### config.mk
export PLATFORM = asap7
export DESIGN_NAME = fetch_queue
export DESIGN_NICKNAME = d
export VERILOG_FILES = /design/src/rtl/fetch_queue.sv
export SDC_FILE = /design/constraint.sdc
export NUM_CORES = 1
export LEC_CHECK = 0
export BUFFER_PORTS_ARGS = -buffer_cell BUFx4_ASAP7_75t_R
export CORE_MARGIN = 1
export CORE_UTILIZATION = 50
export CORNER = BC
export DETAILED_ROUTE_END_ITERATION = 6
export MAX_ROUTING_LAYER = M5
export PLACE_DENSITY = 0.67
export RECOVER_POWER = 25
export SYNTH_ARGS = -nofsm -noshare
export SYNTH_HDL_FRONTEND = slang
export SYNTH_SLANG_ARGS = --single-unit
export TNS_END_PERCENT = 50
### constraint.sdc
# times in ps, capacitances in fF
create_clock -name clk -period 720 [get_ports clk]
set_input_delay 72 -clock clk [delete_from_list [all_inputs] [get_ports clk]]
set_output_delay 72 -clock clk [all_outputs]
set_load 1 [all_outputs]
### src/rtl/fetch_queue.sv
// fetch_queue: decoupled instruction prefetch unit.
//
// The unit issues sequential fetch requests ahead of the decoder and reserves
// one queue slot per accepted request. In-order memory responses fill the
// reserved slots, and the decoder pops filled entries from the head. A redirect
// flushes the queue and restarts fetch at a new PC. Responses to requests that
// were in flight at the redirect are counted in `squash` and discarded when
// they arrive. Those responses still hold credit until they drain.
//
// Ports
//   clk, reset        clock; synchronous active-high reset
//   redirect          flush the queue and restart fetch at redirect_pc
//   redirect_pc       new fetch address (4-byte aligned)
//   imem_req_valid    fetch request valid
//   imem_req_ready    memory accepts the request
//   imem_addr         fetch address
//   imem_resp_valid   in-order response valid, one per accepted request
//   imem_data         response instruction word
//   decoder_ready     decoder accepts the head entry
//   fetcher_valid     head entry valid
//   out_instr         head instruction
//   out_pc            head PC
module fetch_queue #(
  parameter int          DEPTH    = 4,
  parameter logic [31:0] RESET_PC = 32'h0000_0000
) (
  input  logic        clk,
  input  logic        reset,
  input  logic        redirect,
  input  logic [31:0] redirect_pc,
  output logic        imem_req_valid,
  input  logic        imem_req_ready,
  output logic [31:0] imem_addr,
  input  logic        imem_resp_valid,
  input  logic [31:0] imem_data,
  input  logic        decoder_ready,
  output logic        fetcher_valid,
  output logic [31:0] out_instr,
  output logic [31:0] out_pc
);

  localparam int PW = (DEPTH > 1) ? $clog2(DEPTH) : 1;
  localparam int CW = $clog2(DEPTH + 1);
  localparam logic [CW:0] DEPTH_C = (CW + 1)'(DEPTH);

  logic [31:0]      fetch_pc;
  logic [31:0]      pc_q    [DEPTH];
  logic [31:0]      instr_q [DEPTH];
  logic [DEPTH-1:0] filled;
  logic [PW-1:0]    alloc_ptr;
  logic [PW-1:0]    fill_ptr;
  logic [PW-1:0]    head_ptr;
  logic [CW-1:0]    occupancy;
  logic [CW-1:0]    squash;
  // Requests accepted since the last flush and still waiting for a response.
  // This count becomes the squash count when a redirect arrives.
  logic [CW-1:0]    pending;

  logic [CW:0] in_use;
  logic        req_fire;
  logic        pop;
  logic        resp_live;
  logic        resp_drop;

  // Squashed responses still hold credit, so they count against the depth.
  assign in_use = {1'b0, occupancy} + {1'b0, squash};

  assign imem_req_valid = !reset && !redirect && (in_use < DEPTH_C);
  assign imem_addr      = reset ? RESET_PC : fetch_pc;

  // Stale filled bits from earlier laps do not matter when occupancy is zero.
  assign fetcher_valid = !reset && !redirect && filled[head_ptr] && (occupancy != '0);
  assign out_instr     = reset ? '0 : instr_q[head_ptr];
  assign out_pc        = reset ? '0 : pc_q[head_ptr];

  assign req_fire  = imem_req_valid && imem_req_ready;
  assign pop       = fetcher_valid && decoder_ready;
  assign resp_drop = imem_resp_valid && (squash != '0);
  assign resp_live = imem_resp_valid && (squash == '0);

  always_ff @(posedge clk) begin
    if (reset) begin
      fetch_pc  <= RESET_PC;
      alloc_ptr <= '0;
      fill_ptr  <= '0;
      head_ptr  <= '0;
      occupancy <= '0;
      squash    <= '0;
      pending   <= '0;
      filled    <= '0;
      for (int i = 0; i < DEPTH; i++) begin
        pc_q[i]    <= '0;
        instr_q[i] <= '0;
      end
    end else if (redirect) begin
      fetch_pc  <= redirect_pc;
      alloc_ptr <= '0;
      fill_ptr  <= '0;
      head_ptr  <= '0;
      occupancy <= '0;
      filled    <= '0;
      pending   <= '0;
      // Everything still in flight becomes squashed. A response arriving in
      // this cycle retires one of them, whether it was already squashed or not.
      squash    <= squash + pending - CW'(imem_resp_valid);
    end else begin
      if (req_fire) begin
        pc_q[alloc_ptr]   <= fetch_pc;
        filled[alloc_ptr] <= 1'b0;
        alloc_ptr         <= alloc_ptr + 1'b1;
        fetch_pc          <= fetch_pc + 32'd4;
      end
      if (resp_drop) begin
        squash <= squash - 1'b1;
      end
      // fill_ptr always points at a slot reserved in an earlier cycle, so this
      // write can never collide with the allocation above.
      if (resp_live) begin
        instr_q[fill_ptr] <= imem_data;
        filled[fill_ptr]  <= 1'b1;
        fill_ptr          <= fill_ptr + 1'b1;
      end
      if (pop) begin
        head_ptr <= head_ptr + 1'b1;
      end
      occupancy <= occupancy + CW'(req_fire) - CW'(pop);
      pending   <= pending + CW'(req_fire) - CW'(resp_live);
    end
  end

endmodule

* Yosys cells after proc, flatten, opt, wreduce, memory -nomap -nowiden
Memories as Yosys holds them, arrays and structs flattened. A register that Yosys moved wholly into a read port is not among the register bits.
Index checks and enable logic that the tools add are counted.
** Storage, ports and cells
- RAM bits :: 256
- Input port bits :: 70
- Memories kept :: 2
- Output and inout bits :: 98
- Logic and storage cells :: 88
- Register bits :: 51
** Memory list
- instr_q :: depth 4, bits a word 32, rd ports 1, clocked after memory_dff 1, write ports 4, line 48 : logic [31:0] instr_q [DEPTH];
- pc_q :: depth 4, bits a word 32, rd ports 1, clocked after memory_dff 1, write ports 4, line 47 : logic [31:0] pc_q [DEPTH];
** Operators by class
- Reduce and logical (&&, ||, !) cells :: 20
- Magnitude comparators :: 6
- Add/sub/neg operators :: 12
- Multiplexer cells :: 37
- Bitwise operators :: 3
** Operators with widths (count)
- two-way mux 32 bit :: 7
- OR reduction 32 bit :: 2
- adder 32 x 3 -> 32 bit, second input constant :: 1
- two-way mux 4 bit :: 4
- two-way mux 1 bit :: 15
- two-way mux 2 bit :: 6
- logical AND 1 bit :: 10
- less-than comparator 2 x 3 -> 1 bit, second input constant :: 3
- subtractor 3 x 1 -> 3 bit :: 3
- adder 2 x 1 -> 2 bit, second input constant :: 3
- adder 3 x 1 -> 3 bit :: 2
- two-way mux 3 bit :: 2
- nonzero test 3 bit :: 2
- adder 3 x 3 -> 4 bit :: 1
- AND 4 bit :: 1
- demux 1 bit (select 2 bit) :: 2
- >= comparator 2 x 1 -> 1 bit, second input constant :: 2
- less-than comparator 4 x 3 -> 1 bit, second input constant :: 1
- inverter 4 bit :: 1
- bitwise OR 4 bit :: 1
- nonzero test 2 bit :: 2
- adder 3 bit :: 1
- logical NOT 3 bit :: 1
- subtractor 3 x 1 -> 3 bit, second input constant :: 1
- other kinds (3) :: 4

* Logic depth before layout (Yosys ltp)
Gate-level depths: netlist (run 1).
- Word-level depth :: 11
- Depth in mapped cells :: 11
- Depth with buffers taken out :: 8

* Least setup slack after synthesis (run 1)
No wires, ideal clock.
- Kind :: input to register
- From :: in redirect
- To :: reg pending[2]
- Arrival :: 293.5 ps
- Data required time :: 705.0 ps
- Cell stages on the path :: 11
- Library setup time :: 15.0 ps
- Setup slack :: 411.5 ps
- Cell sequence :: OR2x2 -> BUFx3 -> OR5x1 -> BUFx3 -> BUFx3 -> BUFx4f -> NAND2x1 -> FAx1 -> XNOR2x2 -> XNOR2x2 -> AND2x2
** Between the ends
- Word-level cells in the longest chain between the ends :: 6
** RTL lines
- start: declaration :: line 29 : input logic redirect,
- logical NOT 1 bit :: line 68 : assign imem_req_valid = !reset && !redirect && (in_use < DEPTH_C);
- logical AND 1 bit (2 in a row) :: line 68
- logical AND 1 bit :: line 76 : assign req_fire = imem_req_valid && imem_req_ready;
- adder 3 x 1 -> 3 bit :: line 127 : pending <= pending + CW'(req_fire) - CW'(resp_live);
- subtractor 3 x 1 -> 3 bit :: line 127
- end signal: assignment :: line 127
- end: declaration :: line 57 : logic [CW-1:0] pending;
Parallel ways exist; a longest one is shown, timed or not.
A chain may end at the register's enable or synchronous reset.

* Worst setup path after layout (run 1)
- From :: in reset
- To :: out out_instr[22]
** Between the ends
- Word-level cells in the longest chain between the ends :: 1
** RTL lines
- start: declaration :: line 28 : input logic reset,
- two-way mux 32 bit :: line 73 : assign out_instr = reset ? '0 : instr_q[head_ptr];
- end: declaration :: line 38 : output logic [31:0] out_instr,
No other way between the ends.

==> results of run 1 <==
## synthesized netlist by cell type (all sizes together), types with 8 or more instances
cell type	instances
NAND2	145
AOI21	8
XNOR2	11
INV	223
AND3	53
AO21	78
AND4	14
OAI21	125
OR5	10
OR2	13
OR3	181
NOR2	51
BUF	197
OR4	15
DFFHQN	309
XOR2	10
OA211	139
AO32	46
AO22	37
OA21	109
AND2	17
## layer usage
metal | wire, um | vias to the layer above
M7 | 0 | -
M6 | 0 | 0
M5 | 172 | 0
M4 | 508 | 157
M3 | 2430 | 963
M2 | 2150 | 8987
M1 | - | 6278
## power by group through the flow
stage,clock [mW],combinational [mW],sequential (mW)
after floorplan,0,0.186,0.726
after global placement,0,0.199,0.751
after detailed placement,0,0.202,0.751
after CTS,0.556,0.203,0.732
after global routing,0.577,0.211,0.733
final,0.551,0.202,0.732
## state kept, by name (all words and copies together) (netlist names), named ones only
signal / cells
alloc_ptr: 2
fetch_pc: 32
fill_ptr: 2
filled: 4
head_ptr: 2
instr_q: 128
occupancy: 3
pc_q: 128
pending: 3
squash: 3
## how the worst min path moves through the flow
stage | slack, ps | depth (start not counted) | end | startpoint
2_1_floorplan | 34 | 1 | pc_q[3][5] | pc_q[3][5]
3_3_place_gp | 35 | 1 | pc_q[3][28] | pc_q[3][28]
3_5_place_dp | 35 | 1 | pc_q[3][10] | pc_q[3][10]
4_1_cts | 13 | 2 | fetch_pc[15] | redirect_pc[15]
5_1_grt | 10 | 2 | instr_q[0][25] | imem_data[25]
6_report | 17 | 2 | fetch_pc[3] | redirect_pc[3]
## cell families (layout without fill, tap and decap cells)
| group | after synthesis | in the layout |
|---|---|---|
| compound gates | 556 | 556 |
| xor+xnor | 21 | 21 |
| fa+ha+maj | 4 | 4 |
| buf+inv | 420 | 475 |
| flops | 309 | 309 |
| simple gates | 506 | 506 |
## through the flow
| step | instance area, um^2 | hold WS (ps) |
|---|---|---|
| 5_1_grt | 245 | 10.5 |
| 4_1_cts | 245 | 12.9 |
| 6_report | 245 | 17.5 |
| 3_5_place_dp | 236 | 35.0 |
| 3_3_place_gp | 234 | 34.6 |
| 2_1_floorplan | 227 | 34.0 |
## worst reg2reg max path, delay by kind of cell (launching register included)
family | cells | stage delay (ps)
simple gates | 3 | 231
compound gates | 2 | 47
flops | 1 | 64
## cell type report
class	instances	area, um^2	area share, %
timing repair buffer	183	19.4	7.91
clock buffer	68	9.36	3.82
multi-input combinational	1087	112	45.6
clock inverter	1	0.0729	0.0297
inverter	223	9.75	3.98
sequential	309	90.1	36.8
tap	156	4.55	1.86
==> results.sh, run 1 <==
export IMPL_crit_arrival_ps=438
export IMPL_clk_path_buf_depth=3
export IMPL_post_drt_wl_per_cell_um=2.60
export IMPL_m2_usage_pct=28.2
export IMPL_worst_setup_path_end_kind="primary output"
export IMPL_clkTransAtPathRegs_ps=12
export IMPL_yosys_warnings=1
export IMPL_grt_max_degree=92
export IMPL_yosys_area_share_simple_pct=20.0
export IMPL_synth_ff_type="DFFHQNx1"
export IMPL_num_fill_cells=2328
export IMPL_route_detailed_drc=0
export IMPL_clock_skew_final_ps=4.08
export IMPL_boundaryPins=168
export IMPL_crit_top_cell="BUFx4"
export IMPL_rsz0062_at_grt="no"
export IMPL_routed_via_density=8.08
export IMPL_setup_slack_ps=210
export IMPL_post_route_min_period_ps=510
export IMPL_path_buf_inv=5
export IMPL_grt_ovfl_total=0
export IMPL_timing_fmax_ghz=1.96
export IMPL_min_period_over_period_pct=70.9
export IMPL_tightest_slew_ps=273
export IMPL_ys_ff_latch=309
export IMPL_regToRegEndpoint="pc_q[0][9]"
export IMPL_first_pass_iters=4
export IMPL_drive_gt1_share_pct=29.8
export IMPL_mostFrequentLayoutCell="DFFHQNx1"
export IMPL_synth_xor_area_share_pct=1.49
export IMPL_max_slew_margin_rel_pct=14.6
export IMPL_io_buffers=167
export IMPL_crit_path_end="out_instr[22]"
export IMPL_busiest_layer="M2"
export IMPL_dp_hpwl_um=3100
export IMPL_die_h_um=23.3
export IMPL_vias=16385
export IMPL_synthCells=1816
export IMPL_synth_area_per_cell_um2=0.125
export IMPL_synth_compound_area_share_pct=27.5
export IMPL_die_area_um2=542
export IMPL_insertion_delay_ps=74
export IMPL_r2r_start="squash[1]"
export IMPL_setup_tns_ps=0
export IMPL_clkPwrFrac_pct=37.1
export IMPL_power_density_nw_per_um2=6060
export IMPL_ff2ff_setup_slack_ps=372
export IMPL_nNetsFinal=1915
export IMPL_peakVddDrop_uv=2070
export IMPL_cts_setup_buffers=0
export IMPL_postRouteAntennaNets=0
export IMPL_area_growth_pct=8.15
export IMPL_cts_resized=0
export IMPL_finalPower_mw=1.49
export IMPL_p_seq_share_pct=49.3
export IMPL_cellInternalPower_mw=1.11
export IMPL_h_tree_depth=2
export IMPL_fp_coreArea_um2=447
export IMPL_num_rows=78
export IMPL_netlist_top_cells_area="DFFHQNx1, OA211x2, OR3x1"
export IMPL_routed_wl_um=5260
export IMPL_hold_class="primary input to register"
export IMPL_synth_cell_types=37
export IMPL_yosysSeqAreaShare_pct=39.8
export IMPL_p_leak_nw=163
export IMPL_cp_depth=6
export IMPL_cp_required_ps=648
export IMPL_final_cells=2027
export IMPL_cp_slowest_stage_delay_ps=129
export IMPL_r2r_cells=5
export IMPL_path_class="primary input to primary output"
export IMPL_critical_path_startpoint="reset"
export IMPL_dr_first_iter_drc_count=334
export IMPL_cts_buffers_inserted=38
export IMPL_utilization_pct=54.8
export IMPL_root_buffer="BUFx4"
export IMPL_grt_pass1_vias=14690
export IMPL_cp_top_family="buffers and inverters"
export IMPL_synth_nets=1889
export IMPL_m4_usage_pct=3.11
export IMPL_cts_hold_fix_buffers=0
export IMPL_post_place_ws_ps=225
export IMPL_die_w_um=23.3
export IMPL_place_gp_congestion=0.578
export IMPL_m3_usage_pct=22.0
export IMPL_path_cells="BUFx4 -> INVx1 -> BUFx2 -> BUFx16f -> OA21x2 -> BUFx4"
export IMPL_final_cell_mix="DFFHQNx1, INVx1, OR3x1"
export IMPL_startpoint_type="primary input"
export IMPL_synth_comb_area_leader="compound AO/OA/AOI/OAI gates"
export IMPL_grtUsageTotal_pct=14.9
export IMPL_p_switching_mw=0.372
export IMPL_cts_tree="done"
export IMPL_synth_top_cell_area_share_pct=39.8
export IMPL_outcome="finished clean"
export IMPL_cts_sinks=309
export IMPL_drv_cap=0
export IMPL_drv_slew=0
export IMPL_crit_slowest_cell="INVx1"
export IMPL_p_comb_share_pct=13.6
export IMPL_yosysTopAreaCell="DFFHQNx1"
export IMPL_start_util_pct=50.7
export IMPL_switching_share_pct=25.1
export IMPL_diodes=0
export IMPL_finalSetupViolations=0
export IMPL_synthArstFlopShare_pct=0
export IMPL_worstPathMaxFanout=91
export IMPL_synth_fa_ha_area_share_pct=0.328
export IMPL_hold_viol_final=0
export IMPL_grt_pass1_wl_um=7920
export IMPL_syn_area_um2=227
export IMPL_dp_cells=1958
Power figures use the tool's default switching activity.
==> run 2: changes to the inputs <==
Clock period 720 ps to 480 ps, I/O delays scaled along.
==> results.sh, run 2 (same netlist as run 1, synthesis figures left out) <==
export IMPL_outcome="finished clean"
export IMPL_tightest_slew_ps=215
export IMPL_nNetsFinal=1979
export IMPL_power_density_nw_per_um2=9190
export IMPL_num_rows=78
export IMPL_hold_viol_final=0
export IMPL_max_slew_margin_rel_pct=32.8
export IMPL_setup_tns_ps=0
export IMPL_grt_pass1_vias=14934
export IMPL_finalSetupViolations=0
export IMPL_grtUsageTotal_pct=15.0
export IMPL_clock_skew_final_ps=4.82
export IMPL_grt_max_degree=106
export IMPL_cts_buffers_inserted=38
export IMPL_worstPathMaxFanout=105
export IMPL_cp_required_ps=432
export IMPL_clk_path_buf_depth=3
export IMPL_crit_slowest_cell="INVx3"
export IMPL_post_place_ws_ps=88.2
export IMPL_m4_usage_pct=2.54
export IMPL_startpoint_type="primary input"
export IMPL_die_h_um=23.3
export IMPL_drive_gt1_share_pct=32.2
export IMPL_cp_slowest_stage_delay_ps=84
export IMPL_setup_slack_ps=21.9
export IMPL_hold_class="primary input to register"
export IMPL_min_period_over_period_pct=95.4
export IMPL_vias=16604
export IMPL_h_tree_depth=2
export IMPL_path_cells="BUFx2 -> BUFx6f -> INVx3 -> BUFx6f -> OA21x2 -> BUFx4"
export IMPL_first_pass_iters=4
export IMPL_p_leak_nw=165
export IMPL_drv_slew=0
export IMPL_r2r_start="squash[1]"
export IMPL_cts_sinks=309
export IMPL_grt_pass1_wl_um=8030
export IMPL_io_buffers=167
export IMPL_p_seq_share_pct=47.6
export IMPL_insertion_delay_ps=73
export IMPL_start_util_pct=50.7
export IMPL_regToRegEndpoint="pending[2]"
export IMPL_cts_tree="done"
export IMPL_clkPwrFrac_pct=38.6
export IMPL_routed_wl_um=5250
export IMPL_crit_top_cell="BUFx6f"
export IMPL_boundaryPins=168
export IMPL_final_cell_mix="DFFHQNx1, INVx1, OR3x1"
export IMPL_whs_path_depth=3
export IMPL_switching_share_pct=24.7
export IMPL_die_area_um2=542
export IMPL_mostFrequentLayoutCell="DFFHQNx1"
export IMPL_post_drt_wl_per_cell_um=2.51
export IMPL_place_gp_congestion=0.592
export IMPL_grt_ovfl_total=0
export IMPL_timing_fmax_ghz=2.18
export IMPL_min_from="redirect_pc[29]"
export IMPL_r2r_cells=8
export IMPL_cellInternalPower_mw=1.73
export IMPL_post_route_min_period_ps=458
export IMPL_hold_path_end="fetch_pc[29]"
export IMPL_p_comb_share_pct=13.8
export IMPL_root_buffer="BUFx4"
export IMPL_route_detailed_drc=0
export IMPL_peakVddDrop_uv=3020
export IMPL_ff2ff_setup_slack_ps=148
export IMPL_area_growth_pct=10.3
export IMPL_busiest_layer="M2"
export IMPL_m2_usage_pct=28.9
export IMPL_clkTransAtPathRegs_ps=12
export IMPL_die_w_um=23.3
export IMPL_crit_arrival_ps=410
export IMPL_m3_usage_pct=22.3
export IMPL_rsz0062_at_grt="no"
export IMPL_whs_ps=6.10
export IMPL_routed_via_density=7.94
export IMPL_fp_coreArea_um2=447
export IMPL_drv_cap=0
export IMPL_cts_resized=0
export IMPL_path_class="primary input to primary output"
export IMPL_p_switching_mw=0.568
export IMPL_postRouteAntennaNets=0
export IMPL_dr_first_iter_drc_count=494
export IMPL_diodes=0
export IMPL_worst_setup_path_end_kind="primary output"
export IMPL_reg_largest_list="instr_q x128, pc_q x128, fetch_pc x32"
export IMPL_dp_hpwl_um=3180
==> run 2: cell types whose count changed in the layout (fill, tap and decap cells not counted), moves of 2 or more <==
cell | before | now
BUFx6f | 3 | 5
BUFx3 | 6 | 16
BUFx4f | 6 | 9
BUFx16f | 3 | 0
BUFx12 | 2 | 6
BUFx2 | 22 | 72
==> run 2: metal layers <==
layer | routed length (um) | share of wire, % | vias up
M1 | - | - | 6406
M2 | 2160 | 41 | 9033
M3 | 2430 | 46 | 1014
M4 | 500 | 9.5 | 151
M5 | 163 | 3.1 | 0
M6 | 0 | 0 | 0
M7 | 0 | 0 | -
==> run 2: worst max-delay path, delay by kind of cell <==
family	cells	cell delay, ps
buf+inv	5	211
compound gates	1	36
==> run 2: timing repair <==
item,CTS,global route
setup buffers,0,0
hold buffers,49,6
hold endpoints to repair,122,6
==> run 2: power groups by stage <==
stage,Sequential [mW],Clock [mW],Combinational (mW)
floorplan,1.09,0,0.279
global placement,1.12,0,0.304
detailed placement,1.12,0,0.306
CTS,1.09,0.893,0.316
global route,1.09,0.929,0.331
finish,1.09,0.888,0.317
==> run 2: cell type report <==
cell class / instances / area [um^2]
clock buffer: 68 / 10.1
clock inverter: 1 / 0.102
fill: 2328 / 197
inverter: 223 / 9.78
multi-input combinational: 1087 / 112
sequential: 309 / 90.1
tap: 156 / 4.55
timing repair buffer: 247 / 23.4
==> run 2: worst max-delay path by stage <==
stage / from / to / cells after the start
after CTS: reset / out_instr[9] / 6
after global placement: reset / out_instr[9] / 6
after detailed placement: reset / out_instr[9] / 6
after floorplan: redirect / pending[2] / 11
after global routing: reset / out_instr[8] / 6
final: reset / out_instr[6] / 6
==> run 2: stage by stage <==
stage / instance area (um^2) / total power [mW] / std cells / utilization (%)
6_report: 250 / 2.30 / 2091 / 55.9
5_1_grt: 250 / 2.35 / 2091 / 55.9
4_1_cts: 250 / 2.30 / 2085 / 55.8
3_5_place_dp: 236 / 1.43 / 1967 / 52.8
3_3_place_gp: 236 / 1.43 / 1967 / 52.8
2_1_floorplan: 227 / 1.37 / 1816 / -
